**src/rtl/sr_request_conditioner.sv**
```systemverilog
// Conditions raw asynchronous set/clear requests into debounced, mutually exclusive
// S/R pulses for a downstream sr_flipflop, with a fixed conflict policy and counter.
module sr_request_conditioner #(
  parameter int DEBOUNCE_CYCLES = 4,
  parameter int PULSE_CYCLES    = 2,
  parameter int PRIORITY        = 0,
  parameter int CNT_W           = 8
) (
  input  logic             clk,
  input  logic             rst_n,
  input  logic             set_in,
  input  logic             clr_in,
  input  logic             q_fb,
  output logic             S,
  output logic             R,
  output logic             busy,
  output logic             conflict,
  output logic [CNT_W-1:0] conflict_cnt
);

  localparam int DW = (DEBOUNCE_CYCLES > 1) ? $clog2(DEBOUNCE_CYCLES) : 1;
  localparam int PW = (PULSE_CYCLES > 1) ? $clog2(PULSE_CYCLES) : 1;
  localparam logic [DW-1:0] DEB_LAST   = DW'(DEBOUNCE_CYCLES - 1);
  localparam logic [PW-1:0] PULSE_LAST = PW'(PULSE_CYCLES - 1);

  typedef enum logic [1:0] {
    IDLE    = 2'd0,
    PULSE_S = 2'd1,
    PULSE_R = 2'd2,
    GAP     = 2'd3
  } state_e;

  // Channel index 0 carries the set request, index 1 the clear request.
  logic [1:0]       raw_in;
  logic [1:0]       sync1_q, sync1_d;
  logic [1:0]       sync2_q, sync2_d;
  logic [1:0]       deb_q, deb_d;
  logic [1:0]       deb_dly_q, deb_dly_d;
  logic [DW-1:0]    deb_cnt_q [2];
  logic [DW-1:0]    deb_cnt_d [2];
  logic [1:0]       pend_q, pend_d;
  logic [1:0]       req;
  logic [1:0]       kept;
  logic [1:0]       served;
  state_e           state_q, state_d;
  logic [PW-1:0]    pulse_cnt_q, pulse_cnt_d;
  logic             s_q, s_d;
  logic             r_q, r_d;
  logic             busy_q, busy_d;
  logic             conflict_q, conflict_d;
  logic [CNT_W-1:0] conflict_cnt_q, conflict_cnt_d;

  assign raw_in = {clr_in, set_in};

  // Debounce: a level is accepted only after DEBOUNCE_CYCLES consecutive disagreeing samples.
  always_comb begin
    sync1_d   = raw_in;
    sync2_d   = sync1_q;
    deb_dly_d = deb_q;
    deb_d     = deb_q;
    for (int ch = 0; ch < 2; ch++) begin
      deb_cnt_d[ch] = '0;
      if (sync2_q[ch] != deb_q[ch]) begin
        if (deb_cnt_q[ch] == DEB_LAST) begin
          deb_d[ch] = sync2_q[ch];
        end else begin
          deb_cnt_d[ch] = deb_cnt_q[ch] + 1'b1;
        end
      end
    end
  end

  assign req = deb_q & ~deb_dly_q;

  always_comb begin
    conflict_d = req[0] & req[1];
    kept       = req;
    if (conflict_d) begin
      case (PRIORITY)
        0:       kept = 2'b10;
        1:       kept = 2'b01;
        default: kept = 2'b00;
      endcase
    end
    conflict_cnt_d = conflict_cnt_q;
    if (conflict_d && (conflict_cnt_q != {CNT_W{1'b1}})) begin
      conflict_cnt_d = conflict_cnt_q + 1'b1;
    end
  end

  // A pending request is dropped without a pulse when Q already holds the requested value.
  always_comb begin
    state_d     = state_q;
    pulse_cnt_d = '0;
    served      = 2'b00;
    case (state_q)
      IDLE: begin
        if (pend_q[1] && (!pend_q[0] || (PRIORITY != 1))) begin
          served[1] = 1'b1;
          if (q_fb) begin
            state_d = PULSE_R;
          end
        end else if (pend_q[0]) begin
          served[0] = 1'b1;
          if (!q_fb) begin
            state_d = PULSE_S;
          end
        end
      end
      PULSE_S, PULSE_R: begin
        if (pulse_cnt_q == PULSE_LAST) begin
          state_d = GAP;
        end else begin
          pulse_cnt_d = pulse_cnt_q + 1'b1;
        end
      end
      GAP: begin
        state_d = IDLE;
      end
      default: begin
        state_d = IDLE;
      end
    endcase
    pend_d = (pend_q | kept) & ~served;
    s_d    = (state_d == PULSE_S);
    r_d    = (state_d == PULSE_R);
    busy_d = (state_d != IDLE);
  end

  always_ff @(posedge clk or negedge rst_n) begin
    if (!rst_n) begin
      sync1_q        <= '0;
      sync2_q        <= '0;
      deb_q          <= '0;
      deb_dly_q      <= '0;
      for (int ch = 0; ch < 2; ch++) begin
        deb_cnt_q[ch] <= '0;
      end
      pend_q         <= '0;
      state_q        <= IDLE;
      pulse_cnt_q    <= '0;
      s_q            <= 1'b0;
      r_q            <= 1'b0;
      busy_q         <= 1'b0;
      conflict_q     <= 1'b0;
      conflict_cnt_q <= '0;
    end else begin
      sync1_q        <= sync1_d;
      sync2_q        <= sync2_d;
      deb_q          <= deb_d;
      deb_dly_q      <= deb_dly_d;
      for (int ch = 0; ch < 2; ch++) begin
        deb_cnt_q[ch] <= deb_cnt_d[ch];
      end
      pend_q         <= pend_d;
      state_q        <= state_d;
      pulse_cnt_q    <= pulse_cnt_d;
      s_q            <= s_d;
      r_q            <= r_d;
      busy_q         <= busy_d;
      conflict_q     <= conflict_d;
      conflict_cnt_q <= conflict_cnt_d;
    end
  end

  assign S            = s_q;
  assign R            = r_q;
  assign busy         = busy_q;
  assign conflict     = conflict_q;
  assign conflict_cnt = conflict_cnt_q;

endmodule

```
**config.mk**
```make
export PLATFORM = ihp-sg13g2
export DESIGN_NAME = sr_request_conditioner
export DESIGN_NICKNAME = d
export VERILOG_FILES = /design/src/rtl/sr_request_conditioner.sv
export SDC_FILE = /design/constraint.sdc
export NUM_CORES = 1
export LEC_CHECK = 0
export ABC_CLOCK_PERIOD_IN_PS = 900
export BUFFER_PORTS_ARGS = -buffer_cell sg13g2_buf_2
export CORE_MARGIN = 20
export CORE_UTILIZATION = 35
export DETAILED_ROUTE_END_ITERATION = 8
export GPL_ROUTABILITY_DRIVEN = 1
export GPL_TIMING_DRIVEN = 0
export SETUP_SLACK_MARGIN = 0.1
export SLEW_MARGIN = 15
export SYNTH_ARGS = -nofsm -noshare
export SYNTH_HDL_FRONTEND = slang
export SYNTH_SLANG_ARGS = --single-unit
```
**constraint.sdc**
```tcl
create_clock -name clk -period 0.9 [get_ports clk]
set_input_delay 0.27 -clock clk [delete_from_list [all_inputs] [get_ports clk]]
set_output_delay 0.27 -clock clk [all_outputs]
set_load 0.02 [all_outputs]
```
==> results of run 1 <==
==> power breakdown <==
group          switching, mW  internal (mW)  total, mW
Combinational          0.477          0.620       1.10
Clock                  0.311          0.412      0.723
Sequential             0.174           2.35       2.53
Total                  0.962           3.39       4.35
==> layout make-up <==
cell class	count	area share
Multi-Input combinational cell	58	0.232
Clock buffer	12	0.0544
Clock inverter	3	0.00583
Timing Repair Buffer	47	0.189
Sequential cell	29	0.515
Inverter	2	0.00388
==> cells by family after synthesis <==
family	Yosys count
multiplexers	5
AND/OR/NAND/NOR	35
flip-flops	29
XOR/XNOR	6
buffers and inverters	2
AO/OA/AOI/OAI	12
==> through the flow <==
| stage | instance area, um2 | setup TNS, ns | setup WS (ns) |
|---|---|---|---|
| 6_report | 2800 | -0.0127 | -0.00743 |
| 5_1_grt | 2800 | -0.307 | -0.0521 |
| 4_1_cts | 2650 | -0.00784 | -0.00784 |
| 3_5_place_dp | 2260 | -2.21 | -0.254 |
| 3_3_place_gp | 2220 | -0.0557 | -0.0491 |
| 2_1_floorplan | 2080 | -0.0132 | -0.0132 |
==> synth_stat cells <==
master    instances
or2_2             1
inv_1             2
mux2_1            4
or2_1             1
nor4_1            1
nor2b_1           2
nor2_1            9
and4_1            2
dfrbpq_1         29
nand2b_1          4
nand4_1           3
a21oi_1           7
nand2_1           6
xnor2_1           6
nand2b_2          1
nand3_1           1
nand3b_1          2
nor3_2            2
mux2_2            1
o21ai_1           5
==> per-layer routing <==
metal / vias to the layer above / routed length, um / global-route usage
Metal2: 353 / 1880 / 0.0889
Metal4: 0 / 6 / 0
Metal1: 452 / - / -
Metal3: 2 / 1530 / 0.0616
Metal5: - / 0 / 0
==> critical path: cells and delay by family, from the launching register on <==
family,cells,cell delay (ns)
flip-flops,1,0.19
buffers and inverters,3,0.23
==> what timing repair did <==
| action | CTS | global route |
|---|---|---|
| setup endpoints to repair | 24 | 20 |
| cloned | 0 | 0 |
| resized for setup | 13 | 13 |
| pin swaps | 8 | 6 |
| setup buffers | 16 | 10 |
==> flip-flops by register name, indices dropped and copies added (netlist names) <==
name	cells
R	1
S	1
busy	1
conflict	1
conflict_cnt	8
deb_cnt_q	4
deb_dly_d	2
deb_dly_q	2
pend_q	2
pulse_cnt_q	1
state_q	2
sync1_q	2
sync2_q	2
==> worst min-delay path by stage <==
stage,slack (ns),startpoint,endpoint,cells past startpoint
floorplan,0.18,sync1_q[0]$_DFF_PN0_,sync2_q[0]$_DFF_PN0_,0
global placement,0.18,sync1_q[0]$_DFF_PN0_,sync2_q[0]$_DFF_PN0_,0
detailed placement,0.19,sync1_q[1]$_DFF_PN0_,sync2_q[1]$_DFF_PN0_,0
CTS,0.14,clr_in,sync1_q[1]$_DFF_PN0_,1
global route,0.12,set_in,sync1_q[0]$_DFF_PN0_,1
finish,0.14,clr_in,sync1_q[1]$_DFF_PN0_,1
==> results.ini, run 1 <==
[yosys]
synth_xor_area_frac = 0.0423
synth.distinct_cells = 20
ys_ff_latch = 29
muxShareOfSynthArea = 0.0450
syn_nets = 94
avgSynthCellArea_um2 = 23.1
synthSimpleGateAreaFrac = 0.164
syn_inst = 89
synth_compound_area_frac = 0.0529
yosys_warnings = 1
syn_area_um2 = 2060
synth_top_cell_area_share = 0.690
yosysTopAreaCell = dfrbpq_1
synthTopCellsByArea = dfrbpq_1 (69%), xnor2_1 (4.2%), mux2_1 (3.5%)
seq_area_frac_synth = 0.690
synth_comb_area_leader = simple AND/OR/NAND/NOR gates

[timing]
fin_crit_sh = 1.01
drv_fanout = 0
hold_viol = 0
fin_crit_ns = 0.907
worst_slew_pin_slew_ns = 0.217
fin_skew_ns = 0.00492
finalSetupViolCount = 2
rsz0062_at_grt = true
maxSlewHeadroom = 0.913
whs_ns = 0.143
clock.fmax_mhz = 1100
drv_slew = 0
fin_ws_ns = -0.00743

[setup_path]
critical-path-max-stage-delay_ns = 0.19
worst_r2r_endpoint = conflict_cnt[4]$_DFFE_PN0P_
cp_common_cell = buf_8
startpoint = conflict_cnt[0]$_DFFE_PN0P_
cp-start-kind = register
end_kind = output port
reg2reg_from = conflict_cnt[0]$_DFFE_PN0P_
cp_cell_sequence = buf_2 -> buf_8 -> buf_8
r2r_cells = 4
cp_max_fo = 4
endpoint = conflict_cnt[0]
cp.required_ns = 0.63
crit_arrival_ns = 0.64
cp_slowest_cell = dfrbpq_2
r2r_slack_ns = 0
path_class = reg2out

[grt]
grt_use_total = 0.0368
antenna_found_initial = 0
grt_max_degree = 9
grt_pass1_wl_um = 5270
grt_pass1_vias = 885
grt-ovfl-total = 0

[final_layout]
final_cell_mix = buf_1 (26), dfrbpq_1 (17), buf_2 (14), dfrbpq_2 (12), buf_8 (10)
layout_commonest_cell = buf_1
fillers = 315
drive_gt1_frac = 0.371
finish.utilization = 0.511
seq_area_um2 = 1440
finalNetCount = 152
final_cells = 151
area_delta_synth_final_pct = 36.2
multi_input_area_um2 = 651
n_antenna_cell = 0

[power]
leakagePower_nw = 186
power_mw = 4.35
peakVddDrop_mv = 16.1
power_per_cell_area_nw_per_um2 = 1550

[clocking]
cts_root_buf = buf_4
holdBufCountCts = 0
tritoncts = done
htree_levels = 3
clkTransAtPathRegs_ns = 0.04
cts-buffers-inserted = 9
insertion_delay_ns = 0.21
clock-sinks = 29
cts_max_path_buffers = 2

[routing]
drc = 0
wirelength_um = 3410
routedWlPerCell_um = 22.6
vias_per_cell = 5.34
first_pass_iters = 4
via_count = 807
initialDrtViolationCount = 23
drtAntennaViolNets = 0

[min_path]
hold_path_class = in2reg

[floorplan]
dieArea_um2 = 13600
die_w_um = 117
tap_cells = 0
ioPinCount = 17
fp-row-count = 19
fp.dieH_um = 117
core_um2 = 5480
start_util = 0.375

[placement]
port_buffers = 16
dp.cells = 110
dp_hpwl_um = 2170
gp_congestion = 0.502

[run]
maxCapViolCount = 0

[outcome]
failed_checks = setup timing
run_status = complete, but fails checks

Power figures use the tool's default switching activity.
==> inputs of run 2 (changes only) <==
CELL_PAD_IN_SITES_DETAIL_PLACEMENT = 0   (was unset)
CELL_PAD_IN_SITES_GLOBAL_PLACEMENT = 1   (was unset)
PLACE_DENSITY_LB_ADDON = 0.1   (was unset)
SKIP_CTS_REPAIR_TIMING = 1   (was unset)
==> results.ini, run 2 (synthesis results as in run 1) <==
[outcome]
run_status = complete, but fails checks
failed_checks = setup timing

[floorplan]
ioPinCount = 17  ; unchanged
tap_cells = 0  ; unchanged
die_w_um = 117  ; unchanged
fp-row-count = 19  ; unchanged
fp.dieH_um = 117  ; unchanged
start_util = 0.375  ; unchanged
dieArea_um2 = 13600  ; unchanged
core_um2 = 5480  ; unchanged

[grt]
grt_max_degree = 9  ; unchanged
grt_use_total = 0.0331  ; -0.00372
grt_pass1_wl_um = 4770  ; -9.6%
antenna_found_initial = 0  ; unchanged
grt_pass1_vias = 769  ; -13%
grt-ovfl-total = 0  ; unchanged

[final_layout]
largest_reg_flops = 8  ; unchanged
finalNetCount = 154  ; +1.3%
n_antenna_cell = 0  ; unchanged
stdcell_area_um2 = 2740  ; -2.3%
layout_commonest_cell = buf_1
drive_gt1_frac = 0.336  ; -0.0353
final_cell_mix = buf_1 (30), dfrbpq_1 (17), buf_2 (15), dfrbpq_2 (12), buf_4 (9)
fillers = 316  ; +0.32%
finish.utilization = 0.500  ; -0.0119
area_delta_synth_final_pct = 33.1

[routing]
drc = 0  ; unchanged
wirelength_um = 3310  ; -3.1%
routedWlPerCell_um = 21.8  ; -3.7%
initialDrtViolationCount = 42  ; +83%
wirelength_metal2_um = 1800  ; -4.3%
drtAntennaViolNets = 0  ; unchanged
via_count = 859  ; +6.4%
wl_metal4_um = 54  ; +800%
first_pass_iters = 4  ; unchanged
vias_per_cell = 5.65  ; +5.7%
wl_metal3_um = 1460  ; -4.8%

[power]
leakagePower_nw = 189  ; +1.2%
power_per_cell_area_nw_per_um2 = 1520  ; -2.3%
intPower_mw = 3.24  ; -4.4%
power_mw = 4.15  ; -4.6%
p_sw_mw = 0.912  ; -5.2%
p_clk_frac = 0.175  ; +0.009
peakVddDrop_mv = 4.92  ; -69%
switching_share = 0.220  ; -0.00144
seqPwrFrac = 0.614  ; +0.032
combPwrFrac = 0.211  ; -0.041

[clocking]
tritoncts = done
clock-sinks = 29  ; unchanged
htree_levels = 3  ; unchanged
clkTransAtPathRegs_ns = 0.04  ; about the same
cts_max_path_buffers = 2  ; unchanged
insertion_delay_ns = 0.22  ; about the same
cts_root_buf = buf_4
cts-buffers-inserted = 9  ; unchanged

[setup_path]
crit_arrival_ns = 1.10  ; +0.46 ns
cp.required_ns = 1.00  ; +0.37 ns
cp_max_fo = 5  ; +1
reg2reg_from = conflict_cnt[3]$_DFFE_PN0P_
startpoint = conflict_cnt[3]$_DFFE_PN0P_
cp_cell_sequence = nand4_1 -> nor3_2 -> buf_1 -> mux2_2
path_delay_family = simple AND/OR/NAND/NOR gates
end_kind = register
crit_cells = 4  ; +1
critical-path-max-stage-delay_ns = 0.21  ; +0.02 ns
cp_slowest_cell = dfrbpq_2
cp-start-kind = register
critPathBufInv = 1  ; -2
r2r_cells = 4  ; unchanged
path_class = reg2reg

[min_path]
hold_depth = 1  ; unchanged
hold_path_class = in2reg
holdCritStartpoint = clr_in

[placement]
gp_congestion = 0.474  ; -5.6%
place_area_um2 = 2260  ; unchanged
preCtsSetupSlack_ns = -0.218  ; +0.0354 ns
port_buffers = 16  ; unchanged
dp_hpwl_um = 1970  ; -9.0%

[timing]
fin_ws_ns = -0.102  ; -0.0943 ns
hold_viol = 0  ; unchanged
drv_fanout = 0  ; unchanged
fin_skew_ns = 0.00613  ; +0.00121 ns
fin_crit_ns = 1.00  ; +0.0943 ns
maxSlewHeadroom = 0.903  ; -0.0102
worst_slew_pin_slew_ns = 0.243  ; +0.0255 ns
finalSetupViolCount = 5  ; +3
drv_slew = 0  ; unchanged
whs_ns = 0.141  ; -0.00174 ns
rsz0062_at_grt = true
clock.fmax_mhz = 998  ; -9.4%
fin_crit_sh = 1.11  ; +0.105

[run]
maxCapViolCount = 0  ; unchanged

## run 2: changes by cell type in the layout (fill, tap and decap cells not counted), sizes merged
cell,before,now
buf,59,60
## run 2: per-stage QoR
stage	setup TNS (ns)	instances
after floorplan	-0.0132	89
after global placement	-0.174	105
after detailed placement	-1.90	110
after CTS	-0.275	124
after global routing	-0.699	152
final	-0.354	152
## run 2: power groups by stage
stage	registers, mW	clock network (mW)	logic, mW
after CTS	2.55	0.756	0.671
after global placement	2.56	0	0.660
after detailed placement	2.57	0	0.667
after global routing	2.58	0.805	0.964
after floorplan	2.60	0	0.391
final	2.55	0.726	0.876
## run 2: final cells by class
cell class | count | area (um2) | area share
sequential | 29 | 1440 | 0.527
multi-input combinational | 58 | 642 | 0.235
timing repair buffer | 49 | 481 | 0.176
clock buffer | 11 | 145 | 0.0530
clock inverter | 3 | 16.3 | 0.00596
inverter | 2 | 10.9 | 0.00398
## run 2: path summary, 6_finish.rpt
check / end / slack (ns)
setup / recovery: conflict_cnt[4]$_DFFE_PN0P_ / -0.10
hold / removal: sync1_q[1]$_DFF_PN0_ / 0.14
setup reg to reg: conflict_cnt[4]$_DFFE_PN0P_ / -0.10
hold reg to reg: sync2_q[0]$_DFF_PN0_ / 0.19
max in group asynchronous: deb_cnt_q[0]$_DFF_PN0_ / 0.19
min in group asynchronous: deb_dly_q[1]$_DFF_PN0_ / 0.33
## run 2: routing by layer
layer | track usage | share of wire | up-vias
Metal1 | - | - | 453
Metal2 | 0.0806 | 0.54 | 395
Metal3 | 0.0549 | 0.44 | 11
Metal4 | 0 | 0.016 | 0
Metal5 | 0 | 0 | -
## run 2: worst register-to-register path: stages (launching register included)
cell and delay, ns:
dfrbpq_2 0.21, nand4_1 0.18, nor3_2 0.20, buf_1 0.12
mux2_2 0.17
==> inputs of run 3 (changes only) <==
PLACE_DENSITY = 0.69   (was unset)
PLACE_DENSITY_LB_ADDON = unset   (was 0.1)
==> results.ini, run 3 (synthesis results as in run 1) <==
[clocking]
tritoncts = done
clock-sinks = 29  ; unchanged
cts_root_buf = buf_4
clkTransAtPathRegs_ns = 0.04  ; about the same
cts_max_path_buffers = 2  ; unchanged
htree_levels = 3  ; unchanged
insertion_delay_ns = 0.21  ; about the same
cts-buffers-inserted = 9  ; unchanged

[floorplan]
start_util = 0.375  ; unchanged
dieArea_um2 = 13600  ; unchanged
ioPinCount = 17  ; unchanged
die_w_um = 117  ; unchanged
core_um2 = 5480  ; unchanged
tap_cells = 0  ; unchanged
fp.dieH_um = 117  ; unchanged
fp-row-count = 19  ; unchanged

[placement]
port_buffers = 16  ; unchanged
dp_hpwl_um = 2140  ; +8.9%
preCtsSetupSlack_ns = -0.0965  ; +0.122 ns
gp_congestion = 0.502  ; +6.0%

[timing]
maxSlewHeadroom = 0.910  ; +0.00723
finalSetupViolCount = 4  ; -1
fin_crit_sh = 1.09  ; -0.0223
clock.fmax_mhz = 1020  ; +2.0%
rsz0062_at_grt = true
fin_crit_ns = 0.982  ; -0.0201 ns
drv_slew = 0  ; unchanged
fin_ws_ns = -0.0817  ; +0.0201 ns
worst_slew_pin_slew_ns = 0.224  ; -0.0181 ns
fin_skew_ns = 0.00450  ; -0.00163 ns
hold_viol = 0  ; unchanged
drv_fanout = 0  ; unchanged

[power]
switching_share = 0.222  ; +0.00248
p_clk_frac = 0.172  ; -0.003
seqPwrFrac = 0.590  ; -0.024
peakVddDrop_mv = 6.08  ; +24%
p_sw_mw = 0.955  ; +4.7%
power_per_cell_area_nw_per_um2 = 1530  ; +1.2%
combPwrFrac = 0.238  ; +0.027
intPower_mw = 3.34  ; +3.2%
leakagePower_nw = 186  ; -1.4%

[setup_path]
end_kind = register
r2r_cells = 4  ; unchanged
crit_arrival_ns = 1.08  ; -0.02 ns
cp-start-kind = register
worst_r2r_endpoint = conflict_cnt[4]$_DFFE_PN0P_
reg2reg_from = conflict_cnt[1]$_DFFE_PN0P_
r2r_slack_ns = -0.08  ; +0.02 ns
startpoint = conflict_cnt[1]$_DFFE_PN0P_
path_class = reg2reg
cp.required_ns = 1.00  ; about the same
cp_max_fo = 5  ; unchanged

[min_path]
hold_depth = 1  ; unchanged
holdPathEnd = sync1_q[1]$_DFF_PN0_
hold_path_class = in2reg
holdCritStartpoint = clr_in

[grt]
antenna_found_initial = 0  ; unchanged
grt_use_total = 0.0330  ; -0.0000743
grt_max_degree = 9  ; unchanged
grt-ovfl-total = 0  ; unchanged
grt_pass1_wl_um = 4690  ; -1.5%
grt_pass1_vias = 756  ; -1.7%

[final_layout]
final_cell_mix = buf_1 (34), dfrbpq_1 (18), buf_4 (11), dfrbpq_2 (11), buf_2 (9)
layout_commonest_cell = buf_1
n_antenna_cell = 0  ; unchanged
largest_reg_flops = 8  ; unchanged
finish.utilization = 0.511  ; +0.0116
drive_gt1_frac = 0.331  ; -0.00436
finalNetCount = 154  ; unchanged
area_delta_synth_final_pct = 36.2
fillers = 311  ; -1.6%

[routing]
drc = 0  ; unchanged
initialDrtViolationCount = 45  ; +7.1%
first_pass_iters = 4  ; unchanged
wirelength_um = 3410  ; +3.1%
via_count = 831  ; -3.3%
routedWlPerCell_um = 22.2  ; +1.8%
drtAntennaViolNets = 0  ; unchanged
vias_per_cell = 5.40  ; -4.5%

[outcome]
failed_checks = setup timing
run_status = complete, but fails checks

[run]
maxCapViolCount = 0  ; unchanged

## run 3: changes by cell type in the layout (fill, tap and decap cells not counted), moves of 2 or more
cell     before  now
a21oi_1       7    5
buf_1        30   34
buf_8         6    8
buf_2        15    9
a21oi_2       0    2
buf_4         9   11
## run 3: cell type report
class	count	area (um2)	share of cell area
Multi-Input combinational cell	58	657	0.234
Clock inverter	3	16.3	0.00583
Inverter	2	10.9	0.00389
Timing Repair Buffer	49	517	0.185
Clock buffer	13	160	0.0570
Sequential cell	29	1440	0.514
## run 3: power by group through the flow
stage / clock network, mW / logic, mW / registers [mW]
2_1_floorplan: 0 / 0.391 / 2.60
3_3_place_gp: 0 / 0.654 / 2.55
3_5_place_dp: 0 / 0.679 / 2.57
4_1_cts: 0.765 / 0.683 / 2.55
5_1_grt: 0.818 / 1.12 / 2.57
6_report: 0.740 / 1.02 / 2.54
## run 3: how the worst max path moves through the flow
stage | to | slack (ns) | cells past startpoint
2_1_floorplan | conflict_cnt[6]$_DFFE_PN0P_ | -0.01 | 4
5_1_grt | conflict_cnt[6]$_DFFE_PN0P_ | -0.15 | 4
3_5_place_dp | conflict_cnt[6]$_DFFE_PN0P_ | -0.1 | 4
3_3_place_gp | conflict_cnt[6]$_DFFE_PN0P_ | -0.08 | 4
4_1_cts | conflict_cnt[6]$_DFFE_PN0P_ | -0.13 | 4
6_report | conflict_cnt[4]$_DFFE_PN0P_ | -0.08 | 4
## run 3: worst max-delay path: stages, from the launching register on
cell and delay (ns):
dfrbpq_2 0.20, nand4_1 0.16, nor3_2 0.20, buf_1 0.13, mux2_2 0.18
## run 3: per-layer routing
metal   vias to the layer above  wire length [um]  GRT usage
Metal1                      455                 -          -
Metal4                        0                 9          0
Metal2                      372              1830     0.0761
Metal3                        4              1570     0.0580
Metal5                        -                 0          0
## run 3: metrics by stage
| stage | cell area (um2) | hold WS, ns | TNS (ns) | std cells | power (mW) |
|---|---|---|---|---|---|
| 6_report | 2800 | 0.141 | -0.187 | 154 | 4.30 |
| 3_5_place_dp | 2260 | 0.184 | -0.220 | 110 | 3.25 |
| 3_3_place_gp | 2220 | 0.184 | -0.120 | 105 | 3.21 |
| 4_1_cts | 2430 | 0.132 | -0.418 | 126 | 4.00 |
| 5_1_grt | 2800 | 0.120 | -0.528 | 154 | 4.50 |
| 2_1_floorplan | 2080 | 0.184 | -0.0132 | 89 | 2.99 |
